<file path="config.mk">
export PLATFORM = ihp-sg13g2
export DESIGN_NAME = rf_wr_arbiter_flat
export DESIGN_NICKNAME = d
export VERILOG_FILES = /design/src/rtl/rf_wr_arbiter_if.sv /design/src/rtl/rf_wr_arbiter.sv /design/src/flat_wrapper.sv
export SDC_FILE = /design/constraint.sdc
export NUM_CORES = 1
export LEC_CHECK = 0
export BUFFER_PORTS_ARGS = -buffer_cell sg13g2_buf_4
export CELL_PAD_IN_SITES_DETAIL_PLACEMENT = 0
export CELL_PAD_IN_SITES_GLOBAL_PLACEMENT = 1
export CORE_UTILIZATION = 30
export CTS_CLUSTER_SIZE = 5
export DETAILED_ROUTE_END_ITERATION = 7
export GPL_TIMING_DRIVEN = 0
export PLACE_DENSITY_LB_ADDON = 0.05
export SLEW_MARGIN = 10
export SYNTH_ARGS = -nofsm -noshare
export SYNTH_HDL_FRONTEND = slang
export SYNTH_SLANG_ARGS = --single-unit
</file>
<file path="constraint.sdc">
create_clock -name clk -period 2.4 [get_ports clk]
set_input_delay 0.48 -clock clk [delete_from_list [all_inputs] [get_ports clk]]
set_output_delay 0.48 -clock clk [all_outputs]
set_load 0.02 [all_outputs]
</file>
<file path="src/rtl/rf_wr_arbiter_if.sv">
// rf_wr_arbiter_if: request and write-port bundle for the register-file write
// arbiter. The slave modport is the arbiter's view; the master modport is the
// view of whatever drives the two requesters and observes the write port.
interface rf_wr_arbiter_if #(
  parameter int DATA_WIDTH = 16,
  parameter int ADDR_WIDTH = 3
);

  // Pipeline stall: while high, nothing is accepted.
  logic                  hold;

  // Requester 0: ALU writeback path.
  logic                  req0_valid;
  logic [ADDR_WIDTH-1:0] req0_addr;
  logic [DATA_WIDTH-1:0] req0_data;
  logic                  req0_ready;

  // Requester 1: load/return writeback path.
  logic                  req1_valid;
  logic [ADDR_WIDTH-1:0] req1_addr;
  logic [DATA_WIDTH-1:0] req1_data;
  logic                  req1_ready;

  // Registered register-file write port and sticky protocol error flag.
  logic                  wr_en;
  logic [ADDR_WIDTH-1:0] wr_addr;
  logic [DATA_WIDTH-1:0] wr_data;
  logic                  err;

  modport slave (
    input  hold,
    input  req0_valid, req0_addr, req0_data,
    output req0_ready,
    input  req1_valid, req1_addr, req1_data,
    output req1_ready,
    output wr_en, wr_addr, wr_data, err
  );

  modport master (
    output hold,
    output req0_valid, req0_addr, req0_data,
    input  req0_ready,
    output req1_valid, req1_addr, req1_data,
    input  req1_ready,
    input  wr_en, wr_addr, wr_data, err
  );

endinterface

</file>
<file path="src/rtl/rf_wr_arbiter.sv">
// rf_wr_arbiter: shares the single register-file write port between the ALU
// writeback path (requester 0) and the load/return path (requester 1).
//
// - Round-robin between the two requesters by default; the winning write is
//   registered and presented on wr_en/wr_addr/wr_data one cycle later.
// - A sticky err flag records any requester that changes or withdraws a
//   pending (valid but not yet accepted) request.
// - Define RF_ARB_FIXED_PRIO_EN for a fixed-priority build in which
//   requester 0 always wins and no round-robin pointer exists.
module rf_wr_arbiter #(
  parameter int DATA_WIDTH = 16,
  parameter int ADDR_WIDTH = 3
) (
  input logic           clk,
  input logic           rst,
  rf_wr_arbiter_if.slave bus
);

  // Snapshot of a requester's inputs from the previous cycle, used to detect
  // a pending request that changes before it is accepted.
  typedef struct packed {
    logic                  stalled;
    logic [ADDR_WIDTH-1:0] addr;
    logic [DATA_WIDTH-1:0] data;
  } watch_t;

  logic                  grant0;
  logic                  grant1;
  logic                  xfer0;
  logic                  xfer1;
  logic                  viol0;
  logic                  viol1;
  watch_t                watch0;
  watch_t                watch1;

  logic                  wr_en_q;
  logic [ADDR_WIDTH-1:0] wr_addr_q;
  logic [DATA_WIDTH-1:0] wr_data_q;
  logic                  err_q;

`ifdef RF_ARB_FIXED_PRIO_EN

  // Fixed priority: requester 0 wins whenever it is valid.
  always_comb begin
    grant0 = bus.req0_valid;
    grant1 = bus.req1_valid && !bus.req0_valid;
  end

`else

  // Most recently granted requester (0 or 1); reset to 1 so requester 0 is
  // preferred on the first contended cycle.
  logic last;

  // Round-robin: a lone requester always wins; under contention the one
  // that did not win last time gets the port.
  always_comb begin
    // NOTE: every always_comb output is assigned on every path (here
    // unconditionally); a missed path would infer a latch.
    grant0 = bus.req0_valid && (!bus.req1_valid ||  last);
    grant1 = bus.req1_valid && (!bus.req0_valid || !last);
  end

  // Remember the winner of the most recent transfer only.
  always_ff @(posedge clk or posedge rst) begin
    if (rst) begin
      last <= 1'b1;
    end else if (xfer0) begin
      // NOTE: sequential state uses non-blocking assignments so every
      // register samples pre-edge values, independent of block order.
      last <= 1'b0;
    end else if (xfer1) begin
      last <= 1'b1;
    end
  end

`endif

  // Readys are masked by stall and by reset so nothing is accepted while
  // either is active. Each ready depends only on the valids, never on the
  // other ready.
  assign bus.req0_ready = grant0 && !bus.hold && !rst;
  assign bus.req1_ready = grant1 && !bus.hold && !rst;

  // A ready is only raised for a valid requester, so ready alone marks a
  // transfer.
  assign xfer0 = bus.req0_ready;
  assign xfer1 = bus.req1_ready;

  // Flag a requester that was stalled last cycle but now dropped valid or
  // changed its address or data.
  always_comb begin
    viol0 = watch0.stalled &&
            (!bus.req0_valid ||
             (bus.req0_addr != watch0.addr) ||
             (bus.req0_data != watch0.data));
    viol1 = watch1.stalled &&
            (!bus.req1_valid ||
             (bus.req1_addr != watch1.addr) ||
             (bus.req1_data != watch1.data));
  end

  // Capture each requester's stall state and inputs for next cycle's check.
  always_ff @(posedge clk or posedge rst) begin
    if (rst) begin
      watch0 <= '0;
      watch1 <= '0;
    end else begin
      watch0.stalled <= bus.req0_valid && !bus.req0_ready;
      watch0.addr    <= bus.req0_addr;
      watch0.data    <= bus.req0_data;
      watch1.stalled <= bus.req1_valid && !bus.req1_ready;
      watch1.addr    <= bus.req1_addr;
      watch1.data    <= bus.req1_data;
    end
  end

  // Register the accepted write; with no transfer the enable drops while
  // the last address and data are held.
  always_ff @(posedge clk or posedge rst) begin
    if (rst) begin
      wr_en_q   <= 1'b0;
      wr_addr_q <= '0;
      wr_data_q <= '0;
    end else if (xfer0) begin
      wr_en_q   <= 1'b1;
      wr_addr_q <= bus.req0_addr;
      wr_data_q <= bus.req0_data;
    end else if (xfer1) begin
      wr_en_q   <= 1'b1;
      wr_addr_q <= bus.req1_addr;
      wr_data_q <= bus.req1_data;
    end else begin
      wr_en_q   <= 1'b0;
    end
  end

  // Sticky handshake-violation flag, cleared only by reset.
  always_ff @(posedge clk or posedge rst) begin
    if (rst) begin
      err_q <= 1'b0;
    end else if (viol0 || viol1) begin
      err_q <= 1'b1;
    end
  end

  assign bus.wr_en   = wr_en_q;
  assign bus.wr_addr = wr_addr_q;
  assign bus.wr_data = wr_data_q;
  assign bus.err     = err_q;

endmodule
</file>
<file path="src/flat_wrapper.sv">
// flat-port wrapper written by rule: the top's interface ports become plain ports
module rf_wr_arbiter_flat 
#(
  parameter int DATA_WIDTH = 16,
  parameter int ADDR_WIDTH = 3
)
  (clk, rst, bus_hold, bus_req0_valid, bus_req0_addr, bus_req0_data, bus_req0_ready, bus_req1_valid, bus_req1_addr, bus_req1_data, bus_req1_ready, bus_wr_en, bus_wr_addr, bus_wr_data, bus_err);
  rf_wr_arbiter_if #(.DATA_WIDTH(DATA_WIDTH), .ADDR_WIDTH(ADDR_WIDTH)) bus_i ();
  input logic clk;
  input logic rst;
  input wire logic [$bits(bus_i.hold)-1:0] bus_hold;
  input wire logic [$bits(bus_i.req0_valid)-1:0] bus_req0_valid;
  input wire logic [$bits(bus_i.req0_addr)-1:0] bus_req0_addr;
  input wire logic [$bits(bus_i.req0_data)-1:0] bus_req0_data;
  output wire logic [$bits(bus_i.req0_ready)-1:0] bus_req0_ready;
  input wire logic [$bits(bus_i.req1_valid)-1:0] bus_req1_valid;
  input wire logic [$bits(bus_i.req1_addr)-1:0] bus_req1_addr;
  input wire logic [$bits(bus_i.req1_data)-1:0] bus_req1_data;
  output wire logic [$bits(bus_i.req1_ready)-1:0] bus_req1_ready;
  output wire logic [$bits(bus_i.wr_en)-1:0] bus_wr_en;
  output wire logic [$bits(bus_i.wr_addr)-1:0] bus_wr_addr;
  output wire logic [$bits(bus_i.wr_data)-1:0] bus_wr_data;
  output wire logic [$bits(bus_i.err)-1:0] bus_err;
  assign bus_i.hold = bus_hold;
  assign bus_i.req0_valid = bus_req0_valid;
  assign bus_i.req0_addr = bus_req0_addr;
  assign bus_i.req0_data = bus_req0_data;
  assign bus_req0_ready = bus_i.req0_ready;
  assign bus_i.req1_valid = bus_req1_valid;
  assign bus_i.req1_addr = bus_req1_addr;
  assign bus_i.req1_data = bus_req1_data;
  assign bus_req1_ready = bus_i.req1_ready;
  assign bus_wr_en = bus_i.wr_en;
  assign bus_wr_addr = bus_i.wr_addr;
  assign bus_wr_data = bus_i.wr_data;
  assign bus_err = bus_i.err;
  rf_wr_arbiter #(.DATA_WIDTH(DATA_WIDTH), .ADDR_WIDTH(ADDR_WIDTH)) u_core (.clk(clk), .rst(rst), .bus(bus_i));
endmodule
</file>
Yosys cells after proc, flatten, opt, wreduce, memory -nomap -nowiden

Index checks and enable logic that the tools add are counted.

Equality and inequality tests: 4
Reductions and logical operators: 25
Multiplexer cells: 8

Operators by type and width:

| operator           | count |
|---|---|
| 16-bit 2-to-1 mux  | 2 |
| 16-bit != test     | 2 |
| 1-bit logical AND  | 10 |
| 1-bit logical NOT  | 7 |
| 1-bit logical OR   | 7 |
| 3-bit 2-to-1 mux   | 2 |
| 3-bit != test      | 2 |
| 1-bit 2-to-1 mux   | 4 |
| 2-bit nonzero test | 1 |

Output and inout port bits: 23
Register bits after elaboration: 62

Longest topological paths before layout

Gate-level depths: netlist of run 1.

Word-level depth: 7
Depth in mapped cells: 8
Mapped depth without buffers: 6

Least setup slack after synthesis of run 1

OpenSTA, ideal clock, no wires.

Path kind: input -> output
Start point: input port rst
End point: output port bus_req0_ready
Required time: 1.920 ns
Cell stages on the path: 5
Arrival: 0.946 ns
Slack: 0.974 ns
Cell sequence: nor2_2 -> nand3_1 -> buf_1 -> buf_1 -> inv_1

Cells in the longest elaborated chain, start to end: 2

Ends and longest elaborated chain:

| what                        | RTL line            | RTL |
|---|---|---|
| start: declaration          | flat_wrapper.sv:10  | `input logic rst;` |
| 1-bit logical NOT (no line) | -                   |  |
| 1-bit logical AND           | rf_wr_arbiter.sv:82 | `assign bus.req0_ready = grant0 && !bus.hold && !rst;` |
| end: declaration            | flat_wrapper.sv:15  | `output wire logic [$bits(bus_i.req0_ready)-1:0] bus_req0_ready;` |

No other way between the ends.

Final worst setup path of run 1

Same ends and word-level chain as after synthesis.

==> results of run 1 <==
cells by family (layout without fill, tap and decap cells):
| kind of cell | after synthesis | after routing | synth area share |
|---|---|---|---|
| AOI/OAI and AO/OA | 41 | 41 | 0.0817 |
| xor gates and xnor gates | 38 | 38 | 0.120 |
| buffers and inverters | 14 | 116 | 0.0221 |
| DFF | 62 | 62 | 0.661 |
| and+or+nand+nor | 61 | 61 | 0.116 |
worst paths after layout:
check	startpoint	end	slack, ns
worst max register to register	u_core.last	u_core.bus.wr_data[6]	1.33
worst min register to register	u_core.last	u_core.last	0.32
worst max-delay path	rst	bus_req0_ready	0.66
max in group asynchronous	rst	u_core.watch1[16]	1.29
worst min-delay path	bus_req1_data[8]	u_core.watch1[8]	0.25
min in group asynchronous	rst	u_core.watch1[1]	0.52
cell usage in the layout, fill, tap and decap left out:
cell type  instances
nor2_1            22
a21o_1             1
inv_2              1
buf_2              3
nor3_1             1
nor4_1             6
buf_8             16
buf_4             66
and2_1            20
inv_1              5
buf_1             25
nand3_1            3
a21oi_1           38
xnor2_1           15
o21ai_1            2
nand2_1            2
nand2b_1           1
nor2_2             1
nand4_1            5
dfrbpq_1          62
xor2_1            23
where the power goes:
group | internal [mW] | switching [mW]
logic | 0.175 | 0.155
registers | 1.51 | 0.0378
clock network | 0.503 | 0.287
total | 2.19 | 0.481
routing by layer:
metal   vias up  wire, um
Metal4        0        30
Metal3        5      4760
Metal2      756      4530
Metal5        -         0
Metal1      973         -
through the flow:
stage | total power [mW] | hold WS [ns] | util | std cells | worst slack [ns]
detailed placement | 1.90 | 0.312 | 0.380 | 299 | 0.632
CTS | 2.70 | 0.226 | 0.407 | 318 | 0.630
global route | 2.78 | 0.206 | 0.407 | 318 | 0.524
finish | 2.67 | 0.248 | 0.407 | 318 | 0.657
global placement | 1.90 | 0.308 | 0.371 | 281 | 0.0919
floorplan | 1.70 | 0.260 | - | 216 | 0.625
layout make-up:
| type | instances | area (sq um) | share of cell area |
|---|---|---|---|
| Buffer | 10 | 78.0 | 0.0128 |
| Clock buffer | 17 | 392 | 0.0645 |
| Clock inverter | 2 | 10.9 | 0.00179 |
| Inverter | 4 | 23.6 | 0.00388 |
| Multi-Input combinational cell | 140 | 1460 | 0.240 |
| Sequential cell | 62 | 3040 | 0.500 |
| Timing Repair Buffer | 83 | 1070 | 0.177 |
flip-flops by register name, indices dropped and copies added, names as in the netlist:
| name | cells |
|---|---|
| u_core.bus.err | 1 |
| u_core.bus.wr_addr | 3 |
| u_core.bus.wr_data | 16 |
| u_core.bus.wr_en | 1 |
| u_core.last | 1 |
| u_core.watch0 | 20 |
| u_core.watch1 | 20 |
==> flow_summary_export.csv, run 1 <==
group,metric,value,unit
synth,seq_area_frac_synth,0.661,
floorplanning,die_h,159,um
synth,synth-seq-cells,62,
worst_hold_path,hold_path_class,"input port to flip-flop",
synth,yosysWarnings,1,
timing,timing.final.max_slew_violations,0,
final_layout,layout.nets,361,
timing,fmax,574,MHz
outcome,failed_checks,"fanout limit",
timing,fin_worst_skew,0.00187,ns
pwr,ir_worst_vdd,3.98,mV
critical_path,startpoint_type,"input port",
final_layout,area_growth,32.1,%
clocking,cts_resized,0,
critical_path,cp.depth,8,
routing,wl_per_cell,29.3,um
clocking,cts_setup_buffers,0,
synth,syn_nets,259,
timing,min_period_over_period,0.726,
critical_path,crit_buf_inv,6,
critical_path,cp_cell_sequence,"buf_4 -> nor2_2 -> nand3_1 -> buf_1 -> buf_1 -> buf_1 -> inv_1 -> buf_4",
critical_path,cp.arrival,1.26,ns
critical_path,cpPeakStageDelay,0.14,ns
global_route,grt_start_max_net_pins,17,
routing,final_antenna_net_count,0,
synth,syn_area_per_cell,21.3,sq um
outcome,status,"finished, violations left",
routing,drt_iter0_markers,43,
synth,synth.most_common_cell,"dfrbpq_1",
floorplanning,taps,0,
clocking,cts-root-buf,"buf_4",
global_route,grt_pass1_vias,2060,
critical_path,worstPathMaxFanout,8,
synth,synth_area,4600,sq um
routing,route.detailed.drc,0,
clocking,clk_pin_slew_worst_paths,0.03,ns
floorplanning,initial_utilization,0.308,
synth,yosys.area.top_type_share,0.661,
global_route,grtUsagemetal2,0.119,
timing,rsz0062_at_grt,"false",
critical_path,required,1.92,ns
placement,io_buffers,65,
routing,dr.pass1.iters,4,
synth,netlist_instances,216,
clocking,holdBufCountCts,0,
timing,drv_fanout,1,
placement,gp_congestion,0.490,
floorplanning,die_w,159,um
global_route,globalRoute.busiestLayer,"Metal2",
critical_path,cp-end-kind,"output port",
timing,slew_headroom,0.899,
timing,setup_viol,0,
pwr,p_leak,594,nW
global_route,grt.total_usage,0.0544,
timing,final_hold_viol_count,0,
final_layout,nFillCells,925,
placement,post-dp-hpwl,7.58,mm
clocking,cts_max_level,4,
routing,routed_wl,9.32,mm
clocking,tritoncts,"built",
timing,max_slew.worst_pin.slew,0.254,ns
final_layout,final_cell_area,6070,sq um
final_layout,n_antenna_cell,0,
critical_path,path_class,"input port to output port",
global_route,grt_use_metal3,0.100,
global_route,gr-total-overflow,0,
global_route,antenna_found_initial,0,
final_layout,drive_gt1_frac,0.274,
timing,fin_crit,1.74,ns
clocking,cts.path.max_buffers,2,
timing,tns,0,ns
clocking,cts.sink_count,62,
worst_hold_path,whs_path_depth,1,
floorplanning,row_count,32,
critical_path,cp_common_cell,"buf_1",
floorplanning,dieArea,25200,sq um
critical_path,reg2reg_depth,9,
synth,synth_largest_area_cell,"dfrbpq_1",
pwr,powerDensity,439,nW/um^2
synth,synth.distinct_cells,19,
placement,place_area,5670,sq um
clocking,clk_latency,0.33,ns
routing,vias,1734,
clocking,cts_inserted_buffers,17,
synth,ys_top_cells_by_area,"dfrbpq_1 (66%), a21oi_1 (7.5%), xor2_1 (7.3%)",
global_route,gr-usage-metal4,0,
floorplanning,top_level_ports,66,
job,cap_viol_max_count,0,
critical_path,crit_family,"buffers and inverters",
routing,vias_per_cell,5.45,
synth,synth_flop_cell,"dfrbpq_1",
synth,synthTopCellsByCount,"dfrbpq_1 (62), a21oi_1 (38), xor2_1 (23)",
global_route,grt_pass1_wl,14.5,mm
floorplanning,core,14900,sq um
critical_path,crit_slowest_cell,"buf_1",
No activity file was read; power rests on OpenSTA's default activity.
==> run 2, diff against run 1 <==
- clock period: 2.4 -> 1.6 ns (I/O delays scaled with it)
==> flow_summary_export.csv, run 2 (synthesized netlist as in run 1, its figures left out) <==
group,metric,value,unit
floorplanning,dieArea,25200,sq um
timing,fin_ws,0.119,ns
critical_path,path_class,"flip-flop to output port",
timing,timing.final.max_slew_violations,0,
timing,max_slew.worst_pin.slew,0.243,ns
clocking,cts-root-buf,"buf_4",
routing,routed_wl,9.24,mm
timing,drv_fanout,1,
placement,io_buffers,65,
final_layout,n_antenna_cell,0,
placement,gp_congestion,0.487,
floorplanning,top_level_ports,66,
global_route,antenna_found_initial,0,
critical_path,required,1.28,ns
final_layout,drive_gt1_frac,0.280,
clocking,cts.path.max_buffers,2,
critical_path,crit_family,"buffers and inverters",
critical_path,startpoint_type,"flip-flop",
clocking,cts_max_level,4,
critical_path,rrSetupSlack,0.53,ns
floorplanning,row_count,32,
outcome,status,"finished, violations left",
floorplanning,core,14900,sq um
routing,route.detailed.drc,0,
final_layout,post-route-util,0.407,
global_route,grt_start_max_net_pins,17,
floorplanning,die_h,159,um
timing,rsz0062_at_grt,"false",
final_layout,layout_commonest_cell,"buf_4",
routing,final_antenna_net_count,0,
routing,vias,1725,
floorplanning,initial_utilization,0.308,
timing,min_period_over_period,0.926,
routing,dr_wl_metal3,4.49,mm
outcome,failed_checks,"fanout limit",
critical_path,crit_buf_inv,5,
timing,setup_viol,0,
clocking,holdBufCountCts,0,
global_route,grt.total_usage,0.0538,
critical_path,cp.arrival,1.16,ns
critical_path,cp-end-kind,"output port",
timing,fmax,675,MHz
global_route,gr-total-overflow,0,
final_layout,most-common-layout-cells,"buf_4 (66), dfrbpq_1 (62), a21oi_1 (38)",
timing,fin_worst_skew,0.00473,ns
pwr,ir_worst_vdd,5.71,mV
final_layout,layout.nets,361,
routing,dr.pass1.iters,4,
clocking,tritoncts,"built",
timing,fin_crit,1.48,ns
pwr,p_leak,596,nW
placement,pre_cts_ws,0.150,ns
routing,wl_per_cell,29.1,um
critical_path,cp_common_cell,"buf_2",
routing,vias_per_cell,5.42,
critical_path,worstPathMaxFanout,8,
placement,post-dp-hpwl,7.54,mm
job,cap_viol_max_count,0,
critical_path,cpPeakStageDelay,0.19,ns
final_layout,nFillCells,913,
worst_hold_path,hold_path_class,"input port to flip-flop",
timing,tns,0,ns
timing,slew_headroom,0.903,
clocking,cts_inserted_buffers,17,
global_route,grt_pass1_vias,2079,
pwr,powerDensity,658,nW/um^2
clocking,cts.sink_count,62,
critical_path,cp_cell_sequence,"nand2b_1 -> nand3_1 -> buf_2 -> inv_2 -> buf_2 -> buf_1 -> buf_4",
pwr,design_power_total,4.00,mW
floorplanning,taps,0,
floorplanning,die_w,159,um
routing,wl_metal4,25,um
clocking,clk_pin_slew_worst_paths,0.03,ns
final_layout,area_growth,32.2,%
critical_path,crit_slowest_cell,"dfrbpq_1",
routing,drt_iter0_markers,61,
clocking,clk_latency,0.33,ns
timing,final_hold_viol_count,0,
global_route,grt_pass1_wl,14.4,mm
routing,wl_metal2,4.72,mm
## run 2: cell count changes in the layout (fill, tap and decap cells not counted)
cell   before  now
buf_1      25   24
buf_2       3    4
inv_1       5    4
inv_2       1    2
## run 2: where the power goes
| group | switching [mW] | total [mW] | internal (mW) |
|---|---|---|---|
| registers | 0.0580 | 2.32 | 2.26 |
| logic | 0.231 | 0.494 | 0.263 |
| clock network | 0.425 | 1.18 | 0.755 |
## run 2: final cells by class
| cell class | instances | area, sq um | share of cell area |
|---|---|---|---|
| Multi-Input combinational cell | 140 | 1460 | 0.240 |
| Sequential cell | 62 | 3040 | 0.500 |
| Clock inverter | 2 | 10.9 | 0.00179 |
| Buffer | 10 | 78.0 | 0.0128 |
| Clock buffer | 17 | 392 | 0.0645 |
| Timing Repair Buffer | 83 | 1080 | 0.177 |
| Inverter | 4 | 25.4 | 0.00418 |
## run 2: worst reg2reg max path, stage by stage, from the launching register on
cell	delay, ns
dfrbpq_1	0.19
nand2b_1	0.07
nand3_1	0.07
buf_2	0.11
inv_2	0.03
buf_2	0.08
buf_1	0.14
and2_1	0.13
a21oi_1	0.04
a21oi_1	0.08
## run 2: timing repair
action                                  4_1_cts  5_1_grt
setup buffers                                 0        0
gates resized for setup                       0        1
endpoints found under the setup margin        0        1
## run 2: worst paths after layout
kind                                   startpoint                     end  depth (start not counted)
worst max-delay path                  u_core.last          bus_req1_ready                          7
worst min-delay path             bus_req1_data[6]        u_core.watch1[6]                          1
worst max register to register        u_core.last  u_core.bus.wr_data[14]                          9
worst min register to register  u_core.watch1[19]          u_core.bus.err                          2
max in group asynchronous                     rst        u_core.watch1[4]                          5
min in group asynchronous                     rst       u_core.watch0[15]                          3
## run 2: metrics by stage
stage / hold WS, ns / area (sq um) / instances
final: 0.0866 / 6080 / 318
after global routing: 0.0493 / 6080 / 318
after CTS: 0.0684 / 6080 / 318
after detailed placement: 0.314 / 5670 / 299
after global placement: 0.310 / 5540 / 281
after floorplan: 0.260 / 4600 / 216
## run 2: per-layer routing
layer / GRT usage / share of wire
Metal3: 0.0939 / 0.49
Metal4: 0 / 0.0027
Metal2: 0.124 / 0.51
Metal5: 0 / 0
